===== src/rtl/rf_write_arbiter_pkg.sv =====
// Shared constants and port-select encoding for the
// register-file writeback arbiter.
package rf_write_arbiter_pkg;

  localparam int RF_DATA_W   = 16;
  localparam int RF_ADDR_W   = 4;
  localparam int RF_NUM_REGS = 16;

  typedef enum logic {
    PORT_A = 1'b0,
    PORT_B = 1'b1
  } port_e;

endpackage


===== src/rtl/rr_arb2.sv =====
// Two-requester arbiter: oldest request first, ties by rr pointer.
// Ports: req_i/older_i per requester, hold_i freezes rr, gnt_o one-hot.
module rr_arb2
  import rf_write_arbiter_pkg::*;
(
  input  logic       clk,
  input  logic       rst_n,
  input  logic [1:0] req_i,
  input  logic [1:0] older_i,
  input  logic       hold_i,
  output logic [1:0] gnt_o
);

  port_e rr_q, rr_d;
  logic  tie;

  always_comb begin
    gnt_o = 2'b00;
    tie   = 1'b0;
    rr_d  = rr_q;
    unique case (req_i)
      2'b01: gnt_o = 2'b01;
      2'b10: gnt_o = 2'b10;
      2'b11: begin
        // Differing ages: the flag vector is itself one-hot.
        if (older_i[0] != older_i[1]) begin
          gnt_o = older_i;
        end else begin
          tie   = 1'b1;
          gnt_o = (rr_q == PORT_A) ? 2'b01 : 2'b10;
        end
      end
      default: gnt_o = 2'b00;
    endcase
    if (tie && !hold_i) begin
      rr_d = (rr_q == PORT_A) ? PORT_B : PORT_A;
    end
  end

  always_ff @(posedge clk or negedge rst_n) begin
    if (!rst_n) begin
      rr_q <= PORT_A;
    end else begin
      rr_q <= rr_d;
    end
  end

endmodule


===== src/rtl/rf_write_arbiter.sv =====
// Shares the register-file write port between ALU (A) and load (B).
// Ports: A/B valid-ready requests in, w_flag/write_code/w_data and pend_mask out.
module rf_write_arbiter
  import rf_write_arbiter_pkg::*;
#(
  parameter int DATA_W   = RF_DATA_W,
  parameter int ADDR_W   = RF_ADDR_W,
  parameter int NUM_REGS = RF_NUM_REGS
) (
  input  logic                clk,
  input  logic                rst_n,
  input  logic                flush,
  input  logic                a_valid,
  output logic                a_ready,
  input  logic [ADDR_W-1:0]   a_addr,
  input  logic [DATA_W-1:0]   a_data,
  input  logic                b_valid,
  output logic                b_ready,
  input  logic [ADDR_W-1:0]   b_addr,
  input  logic [DATA_W-1:0]   b_data,
  output logic                w_flag,
  output logic [ADDR_W-1:0]   write_code,
  output logic [DATA_W-1:0]   w_data,
  output logic [NUM_REGS-1:0] pend_mask
);

  logic [1:0]        hv_q, hv_d;
  logic [1:0]        older_q, older_d;
  logic [1:0]        vld_in, rdy, load, gnt;
  logic [ADDR_W-1:0] addr_q [2];
  logic [ADDR_W-1:0] addr_d [2];
  logic [ADDR_W-1:0] in_addr [2];
  logic [DATA_W-1:0] data_q [2];
  logic [DATA_W-1:0] data_d [2];
  logic [DATA_W-1:0] in_data [2];

  assign vld_in     = {b_valid, a_valid};
  assign in_addr[0] = a_addr;
  assign in_addr[1] = b_addr;
  assign in_data[0] = a_data;
  assign in_data[1] = b_data;

  rr_arb2 u_arb (
    .clk     (clk),
    .rst_n   (rst_n),
    .req_i   (hv_q),
    .older_i (older_q),
    .hold_i  (flush),
    .gnt_o   (gnt)
  );

  // A hold frees up on the same edge its entry is written.
  assign rdy     = ~{2{flush}} & (~hv_q | gnt);
  assign load    = vld_in & rdy;
  assign a_ready = rdy[0];
  assign b_ready = rdy[1];

  always_comb begin
    hv_d    = hv_q;
    older_d = older_q;
    addr_d  = addr_q;
    data_d  = data_q;
    for (int p = 0; p < 2; p++) begin
      if (flush) begin
        hv_d[p]    = 1'b0;
        older_d[p] = 1'b0;
      end else if (load[p]) begin
        hv_d[p]    = 1'b1;
        older_d[p] = 1'b0;
        addr_d[p]  = in_addr[p];
        data_d[p]  = in_data[p];
      end else if (gnt[p]) begin
        hv_d[p]    = 1'b0;
        older_d[p] = 1'b0;
      end else if (hv_q[p] && load[1-p]) begin
        // A newer entry arrived behind this waiting one.
        older_d[p] = 1'b1;
      end
    end
  end

  always_ff @(posedge clk or negedge rst_n) begin
    if (!rst_n) begin
      hv_q    <= '0;
      older_q <= '0;
      addr_q  <= '{default: '0};
      data_q  <= '{default: '0};
    end else begin
      hv_q    <= hv_d;
      older_q <= older_d;
      addr_q  <= addr_d;
      data_q  <= data_d;
    end
  end

  assign w_flag = (|gnt) & ~flush;

  always_comb begin
    write_code = '0;
    w_data     = '0;
    unique case (1'b1)
      gnt[0]: begin
        write_code = addr_q[0];
        w_data     = data_q[0];
      end
      gnt[1]: begin
        write_code = addr_q[1];
        w_data     = data_q[1];
      end
      default: ;
    endcase
  end

  always_comb begin
    pend_mask = '0;
    for (int p = 0; p < 2; p++) begin
      if (hv_q[p]) pend_mask[addr_q[p]] = 1'b1;
    end
  end

endmodule


===== config.mk =====
export PLATFORM = ihp-sg13g2
export DESIGN_NAME = rf_write_arbiter
export DESIGN_NICKNAME = d
export VERILOG_FILES = /design/src/rtl/rf_write_arbiter_pkg.sv /design/src/rtl/rr_arb2.sv /design/src/rtl/rf_write_arbiter.sv
export SDC_FILE = /design/constraint.sdc
export NUM_CORES = 1
export LEC_CHECK = 0
export BUFFER_PORTS_ARGS = -buffer_cell sg13g2_buf_2
export CORE_AREA = 35 35 129 132
export CTS_CLUSTER_DIAMETER = 120
export DETAILED_ROUTE_END_ITERATION = 6
export DIE_AREA = 0 0 164 167
export PLACE_DENSITY = 0.88
export SLEW_MARGIN = 20
export SYNTH_ARGS = -nofsm -noshare
export SYNTH_HDL_FRONTEND = slang
export SYNTH_SLANG_ARGS = --single-unit
export TNS_END_PERCENT = 100

===== constraint.sdc =====
create_clock -name clk -period 1.35 [get_ports clk]
set_input_delay 0.2025 -clock clk [delete_from_list [all_inputs] [get_ports clk]]
set_output_delay 0.2025 -clock clk [all_outputs]
set_load 0.05 [all_outputs]

==> flow_metrics.tcl, run 1 <==
set metrics [dict create \
    outcome "finished with violations" \
    violations "setup timing" \
    synth_warnings 1 \
    finalCritPeriodShare_pct 108 \
    cap_violations 0 \
    cts_tree "built" \
    end_kind "output pin" \
    via_count 2337 \
    detail-route-antenna-nets 0 \
    diodes 0 \
    io-pin-count 84 \
    areaGrowthSynthToFinish_pct 34.8 \
    synthTopCellsByArea "dfrbpq_1, mux2_1, a21o_1" \
    p_comb_share_pct 27.2 \
    grt_first_pass_wirelength_um 17100 \
    routabilityCongestion 0.551 \
    p_int_mw 2.76 \
    cpPeakStageDelay_ps 220 \
    pwr-share-clk_pct 14.7 \
    r2r_slack_ps 20 \
    insertion_delay_ps 230 \
    start_util_pct 52.4 \
    cellPowerDensity_nw_per_um2 614 \
    p_switching_mw 0.918 \
    hold_path.class "input port to register" \
    worstPathCellList "nor2b_2 -> o21ai_1 -> a21oi_2 -> buf_8 -> buf_8 -> a21o_1 -> buf_8" \
    io_buffers 83 \
    cts_hold_buf 0 \
    vias_per_cell 6.17 \
    die_area_um2 27400 \
    ys_seq_area_share_pct 49.5 \
    syn-cell-area_um2 4450 \
    startpoint "older_q[1]" \
    syn-num-nets 296 \
    min_period_ps 1450 \
    final_cell_mix "buf_2, dfrbpq_1, mux2_1, buf_4, nand2_1" \
    antenna_found_initial 0 \
    ys_ff_latch 45 \
    finalSetupViolations 20 \
    path_clk_slew_ps 50 \
    worstPathArrival_ps 1250 \
    cts_buffers 9 \
    rows 24 \
    worst-path-buf-inv 3 \
    seqPwrFrac_pct 58.1 \
    drt_iter0_drc 141 \
    core_area_um2 8490 \
    wl_per_cell_um 32.0 \
    final_cells 379 \
    place_inst 355 \
    grt_max_degree 9 \
    critical-path-top-delay-family "compound AO/OA/AOI/OAI gates" \
    power_mw 3.68 \
    setup_ws_ps -103 \
    dp_hpwl_um 9450 \
    clockBufferDepth 2 \
    dp_slack_ps 43.5 \
    mostFrequentLayoutCell "buf_2" \
    overflow 0 \
    hold_violations 0 \
    slew_headroom_pct 90.1 \
    htree_levels 3 \
    worst_pin_slew_ps 247 \
    root_buffer "buf_4" \
    finClkSkew_ps 4.07 \
    final_max_slew_viol_count 0 \
    crit_end "w_data[7]" \
    drv_fanout 0 \
    regToRegEndpoint "data_q[7]" \
    fp.dieH_um 167 \
    p_leak_nw 213 \
    rsz0062_at_grt "true" \
    yosysTopAreaCell "dfrbpq_1" \
    vdd_drop_max_uv 5480 \
    cp_slowest_cell "dfrbpq_2" \
    drcViolationCount 0 \
    switching_share_pct 24.9 \
    first_pass_iters 4 \
    fin_area_um2 6000 \
    crit_top_cell "buf_8" \
    grt.total_usage_pct 5.65 \
    die_width_um 164 \
    grt_pass1_vias 2334 \
    clock.fmax_mhz 688 \
    synth_top_area_share_pct 49.5 \
    whs_ps 124 \
    post_dp_cell_area_um2 5380 \
    ys_types 22 \
    nets 423 \
    drive_gt1_share_pct 33.2 \
    startpoint_type "register" \
    cts.sinks 45 \
    worst-path-stages 7 \
    routed_wl_um 12100 \
    post-route-util_pct 70.7 \
    critPathKind "register to output pin" \
    ff2ff_path_depth 7 \
    worstPathRequired_ps 1150 \
    postSynthCellCount 251 \
    n_tap_cell 0 \
    crit_fanout 7 \
    r2r_start "older_q[1]" \
    tns_ps -1620 \
    synth.avg_cell_area_um2 17.7 \
]
[kinds of logic after synthesis]
group	Yosys count	synth area share, %
buffers and inverters	20	3.79
AO/OA/AOI/OAI	67	15.6
multiplexers	40	16.3
flip-flops	45	49.5
XOR/XNOR	1	0.326
AND/OR/NAND/NOR	78	14.5
[routing by layer]
metal   routed length (um)  track usage (%)  vias up
Metal2                6160             14.0     1078
Metal4                 537                0        0
Metal5                   0                0        -
Metal3                5420             9.08       98
Metal1                   -                -     1161
[power by group through the flow]
stage | combinational, mW | sequential, mW | clock [mW]
floorplan | 0.535 | 2.12 | 0
global placement | 0.764 | 2.14 | 0
detailed placement | 0.786 | 2.15 | 0
CTS | 0.915 | 2.13 | 0.545
global route | 1.06 | 2.15 | 0.584
finish | 1.00 | 2.14 | 0.541
[cell usage after synthesis (all sizes together)]
master / count
a21oi: 30
a21o: 21
a22oi: 2
nor4: 3
nor2: 8
nor2b: 12
mux2: 40
and2: 2
dfrbpq: 45
inv: 5
o21ai: 14
buf: 15
nand3: 6
nand4: 1
or2: 4
nand2: 32
nand2b: 10
xor2: 1
[worst register-to-register path: cells and delay by family, from the launching register on]
family,cells,stage delay [ps]
AO/OA/AOI/OAI,2,290
buffers and inverters,3,400
flip-flops,1,220
multiplexers,1,180
AND/OR/NAND/NOR,1,130
[sequential cells by signal, summed over array words and instances, names as in the netlist]
name,count
older_q,2
u_arb.rr_q,1
addr_q,8
hv_q,2
data_q,32
[cell type report]
class                   count  area, um2
fillers                   354       2490
flip-flops and latches     45       2210
multi-input cells         186       2120
repair buffers            131       1500
clock buffers               9        131
inverters                   5       27.2
clock inverters             3       16.3
[how the worst min path moves through the flow]
stage,from,to,slack [ps],cells after the start
CTS,flush,hv_q[0],120,2
global placement,data_q[13],data_q[13],310,1
detailed placement,data_q[21],data_q[21],310,1
finish,flush,hv_q[0],120,2
floorplan,u_arb.rr_q,u_arb.rr_q,290,1
global route,flush,hv_q[0],110,2
[repair_timing]
item / 4_1_cts / 5_1_grt
setup buffers: 8 / 5
gates resized for setup: 41 / 26
pin swaps: 12 / 3
endpoints found under the setup margin: 27 / 56
(Power assumes the default switching activity.)
==> run 2: changes to the inputs <==
--- a/config.mk
+++ b/config.mk
@@ -5,12 +5,14 @@
 export SDC_FILE = /design/constraint.sdc
 export NUM_CORES = 1
 export LEC_CHECK = 0
+export ABC_AREA = 1
 export BUFFER_PORTS_ARGS = -buffer_cell sg13g2_buf_2
-export CORE_AREA = 35 35 129 132
+export CORE_AREA = 20 20 113 116
 export CTS_CLUSTER_DIAMETER = 120
+export CTS_CLUSTER_SIZE = 4
 export DETAILED_ROUTE_END_ITERATION = 6
-export DIE_AREA = 0 0 164 167
-export PLACE_DENSITY = 0.88
+export DIE_AREA = 0 0 133 136
+export PLACE_DENSITY = 0.89
 export SLEW_MARGIN = 20
 export SYNTH_ARGS = -nofsm -noshare
 export SYNTH_HDL_FRONTEND = slang
==> run 2 against run 1 <==
The flow still finishes with violations (setup timing); design area decreased by 2.2%; clock power increased by 0.7%; critical path depth increased by 3; largest power group unchanged; highest routed layer unchanged.
==> flow_metrics.tcl, run 2 <==
set metrics [dict create \
    drcViolationCount 0 \
    synthTopCellsByArea "dfrbpq_1, o21ai_1, nand2_1" \
    startpoint_type "register" \
    dp_hpwl_um 8250 \
    io_buffers 83 \
    grt_pass1_vias 2524 \
    yosysTopAreaCell "dfrbpq_1" \
    metal2_usage_pct 22.5 \
    metal4_length_um 433 \
    cts.sinks 45 \
    final_cell_mix "buf_2, inv_1, o21ai_1, nand2_1, buf_4" \
    synth.avg_cell_area_um2 14.1 \
    wl_per_cell_um 24.7 \
    crit_fanout 8 \
    setup_ws_ps -84.3 \
    synth_ff_type "dfrbpq_1" \
    end_kind "output pin" \
    worst_pin_slew_ps 239 \
    multi_input_area_um2 1760 \
    areaGrowthSynthToFinish_pct 33.3 \
    ys_types 18 \
    die_width_um 133 \
    rows 24 \
    grt_first_pass_wirelength_um 16400 \
    diodes 0 \
    start_util_pct 52.4 \
    via_count 2509 \
    syn-cell-area_um2 4400 \
    metal3_usage_pct 11.1 \
    antenna_found_initial 0 \
    vdd_drop_max_uv 9300 \
    hold_violations 0 \
    regMostFlops "data_q" \
    drt-metal2-wl_um 6280 \
    synthXorXnorAreaFrac_pct 0.330 \
    syn-num-nets 358 \
    routabilityCongestion 0.533 \
    drv_fanout 0 \
    nets 487 \
    grt_max_degree 9 \
    worstPathRequired_ps 1150 \
    first_pass_iters 4 \
    cts_hold_buf 0 \
    place_inst 413 \
    cellPowerDensity_nw_per_um2 611 \
    hold_path.class "input port to register" \
    synth_comb_area_leader "simple AND/OR/NAND/NOR gates" \
    die_area_um2 18100 \
    cts_buffers 9 \
    worstPathArrival_ps 1230 \
    fp.dieH_um 136 \
    synth_compound_area_share_pct 17.2 \
    finalCritPeriodShare_pct 106 \
    wl_metal3_um 4230 \
    ys_ff_latch 45 \
    io-pin-count 84 \
    cts_tree "built" \
    n_tap_cell 0 \
    largest_reg_flops 32 \
    seqCellArea_um2 2210 \
    slew_headroom_pct 90.5 \
    clock.fmax_mhz 697 \
    critPathKind "register to output pin" \
    drt_iter0_drc 162 \
    synth_warnings 1 \
    dp_slack_ps -10.6 \
    overflow 0 \
    synth.most_common_cell "nand2_1" \
    min_period_ps 1430 \
    synthSimpleGateAreaFrac_pct 20.2 \
    top_regs "data_q: 32 flops, addr_q: 8 flops" \
    final_max_slew_viol_count 0 \
    finalSetupViolations 18 \
    synth_top_area_share_pct 50.1 \
    rsz0062_at_grt "true" \
    mostFrequentLayoutCell "buf_2" \
    drive_gt1_share_pct 32.7 \
    clockBufferDepth 2 \
    insertion_delay_ps 220 \
    num-fill-cells 396 \
    htree_levels 3 \
    path_clk_slew_ps 50 \
    violations "setup timing" \
    postSynthCellCount 313 \
    detail-route-antenna-nets 0 \
    netlist_top_cells_count "nand2_1, inv_1, o21ai_1" \
    grt.total_usage_pct 8.18 \
    outcome "finished with violations" \
    cap_violations 0 \
    top_usage_layer "Metal2" \
    root_buffer "buf_4" \
    whs_ps 147 \
    vias_per_cell 5.66 \
    routed_wl_um 11000 \
    grt_use_metal4_pct 0.864 \
    finClkSkew_ps 8.35 \
    synth.area.mux_share_pct 0 \
    ys_seq_area_share_pct 50.1 \
    p_leak_nw 204 \
    final_cells 443 \
    core_area_um2 8400 \
]
-- run 2: per-layer routing --
metal	vias up	part of all wire, %
Metal2	1152	57
Metal1	1286	-
Metal4	0	4.0
Metal5	-	0
Metal3	71	39
-- run 2: cell families (layout without fill, tap and decap cells) --
group | Yosys count | count (layout)
compound gates | 83 | 83
flops | 45 | 45
simple gates | 113 | 113
xor+xnor | 1 | 1
buf+inv | 71 | 201
-- run 2: power breakdown --
| part | total, mW | switching (mW) | internal, mW |
|---|---|---|---|
| registers | 2.09 | 0.0851 | 2.00 |
| clock network | 0.545 | 0.293 | 0.252 |
| logic | 0.950 | 0.593 | 0.357 |
| total | 3.58 | 0.971 | 2.61 |
-- run 2: final cells by class --
| class | instances | area share (%) |
|---|---|---|
| Clock buffer | 9 | 2.23 |
| Multi-Input combinational cell | 197 | 30.0 |
| Clock inverter | 3 | 0.278 |
| Sequential cell | 45 | 37.7 |
| Timing Repair Buffer | 132 | 24.3 |
| Inverter | 57 | 5.41 |
-- run 2: worst paths after layout --
| path | from | end | slack [ps] | cells after the start |
|---|---|---|---|---|
| max reg2reg | older_q[0] | data_q[24] | 70 | 10 |
| min reg2reg | u_arb.rr_q | u_arb.rr_q | 290 | 1 |
| max | older_q[0] | w_data[11] | -80 | 10 |
| max in group asynchronous | rst_n | data_q[17] | 710 | 3 |
| min in group asynchronous | rst_n | data_q[14] | 200 | 1 |
| min | flush | hv_q[1] | 150 | 2 |
-- run 2: what timing repair did --
item	in CTS	in global routing
gates resized for setup	43	27
hold endpoints to repair	0	0
endpoints found under the setup margin	34	42
pin swaps	0	8
setup buffers	9	9
-- run 2: worst max-delay path, cell delays in order, from the launching register on --
cell and delay [ps]:
dfrbpq_2 210, inv_4 30, nand2_2 50, nand2_2 50, nand2_2 60, a21oi_2 100, buf_8 110, buf_16 70
nand2_1 60, o21ai_1 70, buf_4 170
-- run 2: per-stage QoR --
stage	power, mW	util, %	setup TNS (ps)	cell area [um2]
6_report	3.58	69.8	-787	5870
5_1_grt	3.71	69.8	-2360	5870
4_1_cts	3.52	67.3	-84.3	5650
3_5_place_dp	2.89	62.0	-10.6	5210
3_3_place_gp	2.86	62.0	0	5210
2_1_floorplan	2.62	-	0	4400
==> run 3: changes to the inputs <==
--- a/config.mk
+++ b/config.mk
@@ -7,14 +7,15 @@
 export LEC_CHECK = 0
 export ABC_AREA = 1
 export BUFFER_PORTS_ARGS = -buffer_cell sg13g2_buf_2
-export CORE_AREA = 20 20 113 116
+export CORE_AREA = 20 20 114 117
 export CTS_CLUSTER_DIAMETER = 120
 export CTS_CLUSTER_SIZE = 4
 export DETAILED_ROUTE_END_ITERATION = 6
-export DIE_AREA = 0 0 133 136
-export PLACE_DENSITY = 0.89
+export DIE_AREA = 0 0 134 137
+export PLACE_DENSITY = 0.88
 export SLEW_MARGIN = 20
 export SYNTH_ARGS = -nofsm -noshare
 export SYNTH_HDL_FRONTEND = slang
+export SYNTH_HIERARCHICAL = 1
 export SYNTH_SLANG_ARGS = --single-unit
 export TNS_END_PERCENT = 100
==> run 3 against run 2 <==
The flow still finishes with violations (setup timing); synthesized area is 0.91% higher; core utilization is 0.12 points lower; worst hold slack worse by 2.0 ps; setup slack better by 73 ps; critical path type unchanged.
==> flow_metrics.tcl, run 3 <==
set metrics [dict create \
    outcome "finished with violations" \
    violations "setup timing" \
    io-pin-count 84 \
    startpoint_type "register" \
    htree_levels 3 \
    ys_types 21 \
    antenna_found_initial 0 \
    crit_fanout 7 \
    cp_slowest_cell "dfrbpq_2" \
    rows 24 \
    diodes 0 \
    die_area_um2 18400 \
    grt_pass1_vias 2480 \
    synth_top_area_share_pct 49.7 \
    io_buffers 83 \
    root_buffer "buf_4" \
    netlist_top_cells_count "nand2_1, inv_1, o21ai_1" \
    cellPowerDensity_nw_per_um2 593 \
    path_clk_slew_ps 40 \
    worstPathArrival_ps 1160 \
    n_tap_cell 0 \
    synth.most_common_cell "nand2_1" \
    start_util_pct 52.3 \
    slew_headroom_pct 91.3 \
    synth_warnings 4 \
    routed_wl_um 10600 \
    areaGrowthSynthToFinish_pct 33.3 \
    rsz0062_at_grt "true" \
    clockBufferDepth 2 \
    grt.total_usage_pct 7.81 \
    drcViolationCount 0 \
    finalSetupViolations 1 \
    vdd_drop_max_uv 8750 \
    setup_ws_ps -11.7 \
    end_kind "output pin" \
    finClkSkew_ps 5.00 \
    cts.sinks 45 \
    hold_violations 0 \
    overflow 0 \
    drt-metal2-wl_um 5690 \
    syn-num-nets 380 \
    whs_ps 145 \
    worstPathCellList "inv_2 -> nand2_2 -> nand2_2 -> nand2_2 -> and2_2 -> buf_8 -> nand2_1 -> o21ai_1 -> buf_4" \
    fin_area_um2 5920 \
    ys_ff_latch 45 \
    critical-path-top-delay-family "simple AND/OR/NAND/NOR gates" \
    crit_top_cell "nand2_2" \
    worstPathRequired_ps 1150 \
    cts_buffers 9 \
    clock.fmax_mhz 734 \
    cpPeakStageDelay_ps 210 \
    regMostFlops "data_q" \
    dp_hpwl_um 8410 \
    drive_gt1_share_pct 31.4 \
    critPathKind "register to output pin" \
    detail-route-antenna-nets 0 \
    insertion_delay_ps 230 \
    finalCritPeriodShare_pct 101 \
    top_regs "data_q: 32 flops, addr_q: 8 flops" \
    vias_per_cell 5.49 \
    synth_ff_type "dfrbpq_1" \
    metal4_length_um 630 \
    grt_max_degree 9 \
    power_mw 3.51 \
    min_period_ps 1360 \
    grt_first_pass_wirelength_um 15800 \
    syn-cell-area_um2 4440 \
    core_area_um2 8490 \
    die_width_um 134 \
    drt_iter0_drc 211 \
    synthTopCellsByArea "dfrbpq_1, o21ai_1, nand2_1" \
    routabilityCongestion 0.523 \
    drv_fanout 0 \
    cap_violations 0 \
    postSynthCellCount 335 \
    synth.avg_cell_area_um2 13.3 \
    via_count 2503 \
    final_max_slew_viol_count 0 \
    yosysTopAreaCell "dfrbpq_1" \
    wl_metal3_um 4290 \
    cts_tree "built" \
    post_dp_cell_area_um2 5340 \
    hold_path.class "input port to register" \
    fp.dieH_um 137 \
    first_pass_iters 4 \
    worst_pin_slew_ps 219 \
    largest_reg_flops 32 \
    final_cell_mix "inv_1, o21ai_1, nand2_1, buf_2" \
    ys_seq_area_share_pct 49.7 \
    worst-path-buf-inv 3 \
    nets 500 \
    wl_per_cell_um 23.3 \
    p_leak_nw 205 \
]
[run 3: cell count changes in the layout (fill, tap and decap cells not counted), moves of 4 or more]
| cell | change |
|---|---|
| o21ai_1 | +19 |
| inv_2 | +4 |
| a21oi_1 | -20 |
| nor2_1 | -22 |
| nand2_1 | +29 |
| inv_1 | +17 |
| buf_1 | -9 |
| nand2_2 | -5 |
[run 3: report_power, final]
| group | internal [mW] | total, mW | switching, mW |
|---|---|---|---|
| Sequential | 2.06 | 2.16 | 0.101 |
| Combinational | 0.312 | 0.811 | 0.499 |
| Clock | 0.251 | 0.536 | 0.285 |
| Total | 2.62 | 3.51 | 0.885 |
[run 3: kinds of logic (layout without fill, tap and decap cells)]
| kind of cell | after synthesis | count (layout) | synth area share, % |
|---|---|---|---|
| XOR/XNOR | 1 | 1 | 0.327 |
| buffers and inverters | 91 | 212 | 12.4 |
| flip-flops | 45 | 45 | 49.7 |
| AO/OA/AOI/OAI | 84 | 84 | 17.4 |
| AND/OR/NAND/NOR | 114 | 114 | 20.2 |
[run 3: metal layers]
| layer | part of all wire (%) | GRT usage (%) | vias to the layer above |
|---|---|---|---|
| Metal1 | - | - | 1305 |
| Metal2 | 54 | 20.7 | 1110 |
| Metal3 | 40 | 11.4 | 88 |
| Metal4 | 5.9 | 0.200 | 0 |
| Metal5 | 0 | 0 | - |
[run 3: metrics by stage]
step | setup TNS [ps] | std cells | util, % | worst slack, ps
global placement | 0 | 438 | 62.8 | 144
finish | -11.7 | 456 | 69.7 | -11.7
floorplan | -88.4 | 335 | - | -4.84
detailed placement | 0 | 438 | 62.8 | 61.4
global route | -1930 | 456 | 69.7 | -117
CTS | -94.4 | 455 | 67.4 | -20.6
[run 3: repair_timing]
item,4_1_cts,5_1_grt
hold buffers,0,0
setup buffers,5,1
setup endpoints to repair,37,42
pin swaps,8,7
resized for setup,40,39
[run 3: tightest hold or removal path, stage by stage]
cell and delay (ps):
buf_2 60, inv_1 30, o21ai_1 50
[run 3: path summary, 6_finish.rpt]
kind / from / slack (ps) / cells after the start / to
worst max-delay path: older_q[1] / -10 / 9 / w_data[8]
worst min-delay path: b_addr[3] / 140 / 3 / addr_q[3]
worst max register to register: older_q[1] / 70 / 11 / data_q[7]
worst min register to register: data_q[31] / 290 / 2 / data_q[31]
max in group asynchronous: rst_n / 780 / 3 / addr_q[5]
min in group asynchronous: rst_n / 200 / 1 / data_q[11]
[run 3: layout make-up]
class	count	area, um2
multi-input cells	199	1760
repair buffers	122	1360
clock buffers	9	131
flip-flops and latches	45	2210
clock inverters	3	16.3
fillers	409	2570
inverters	78	439
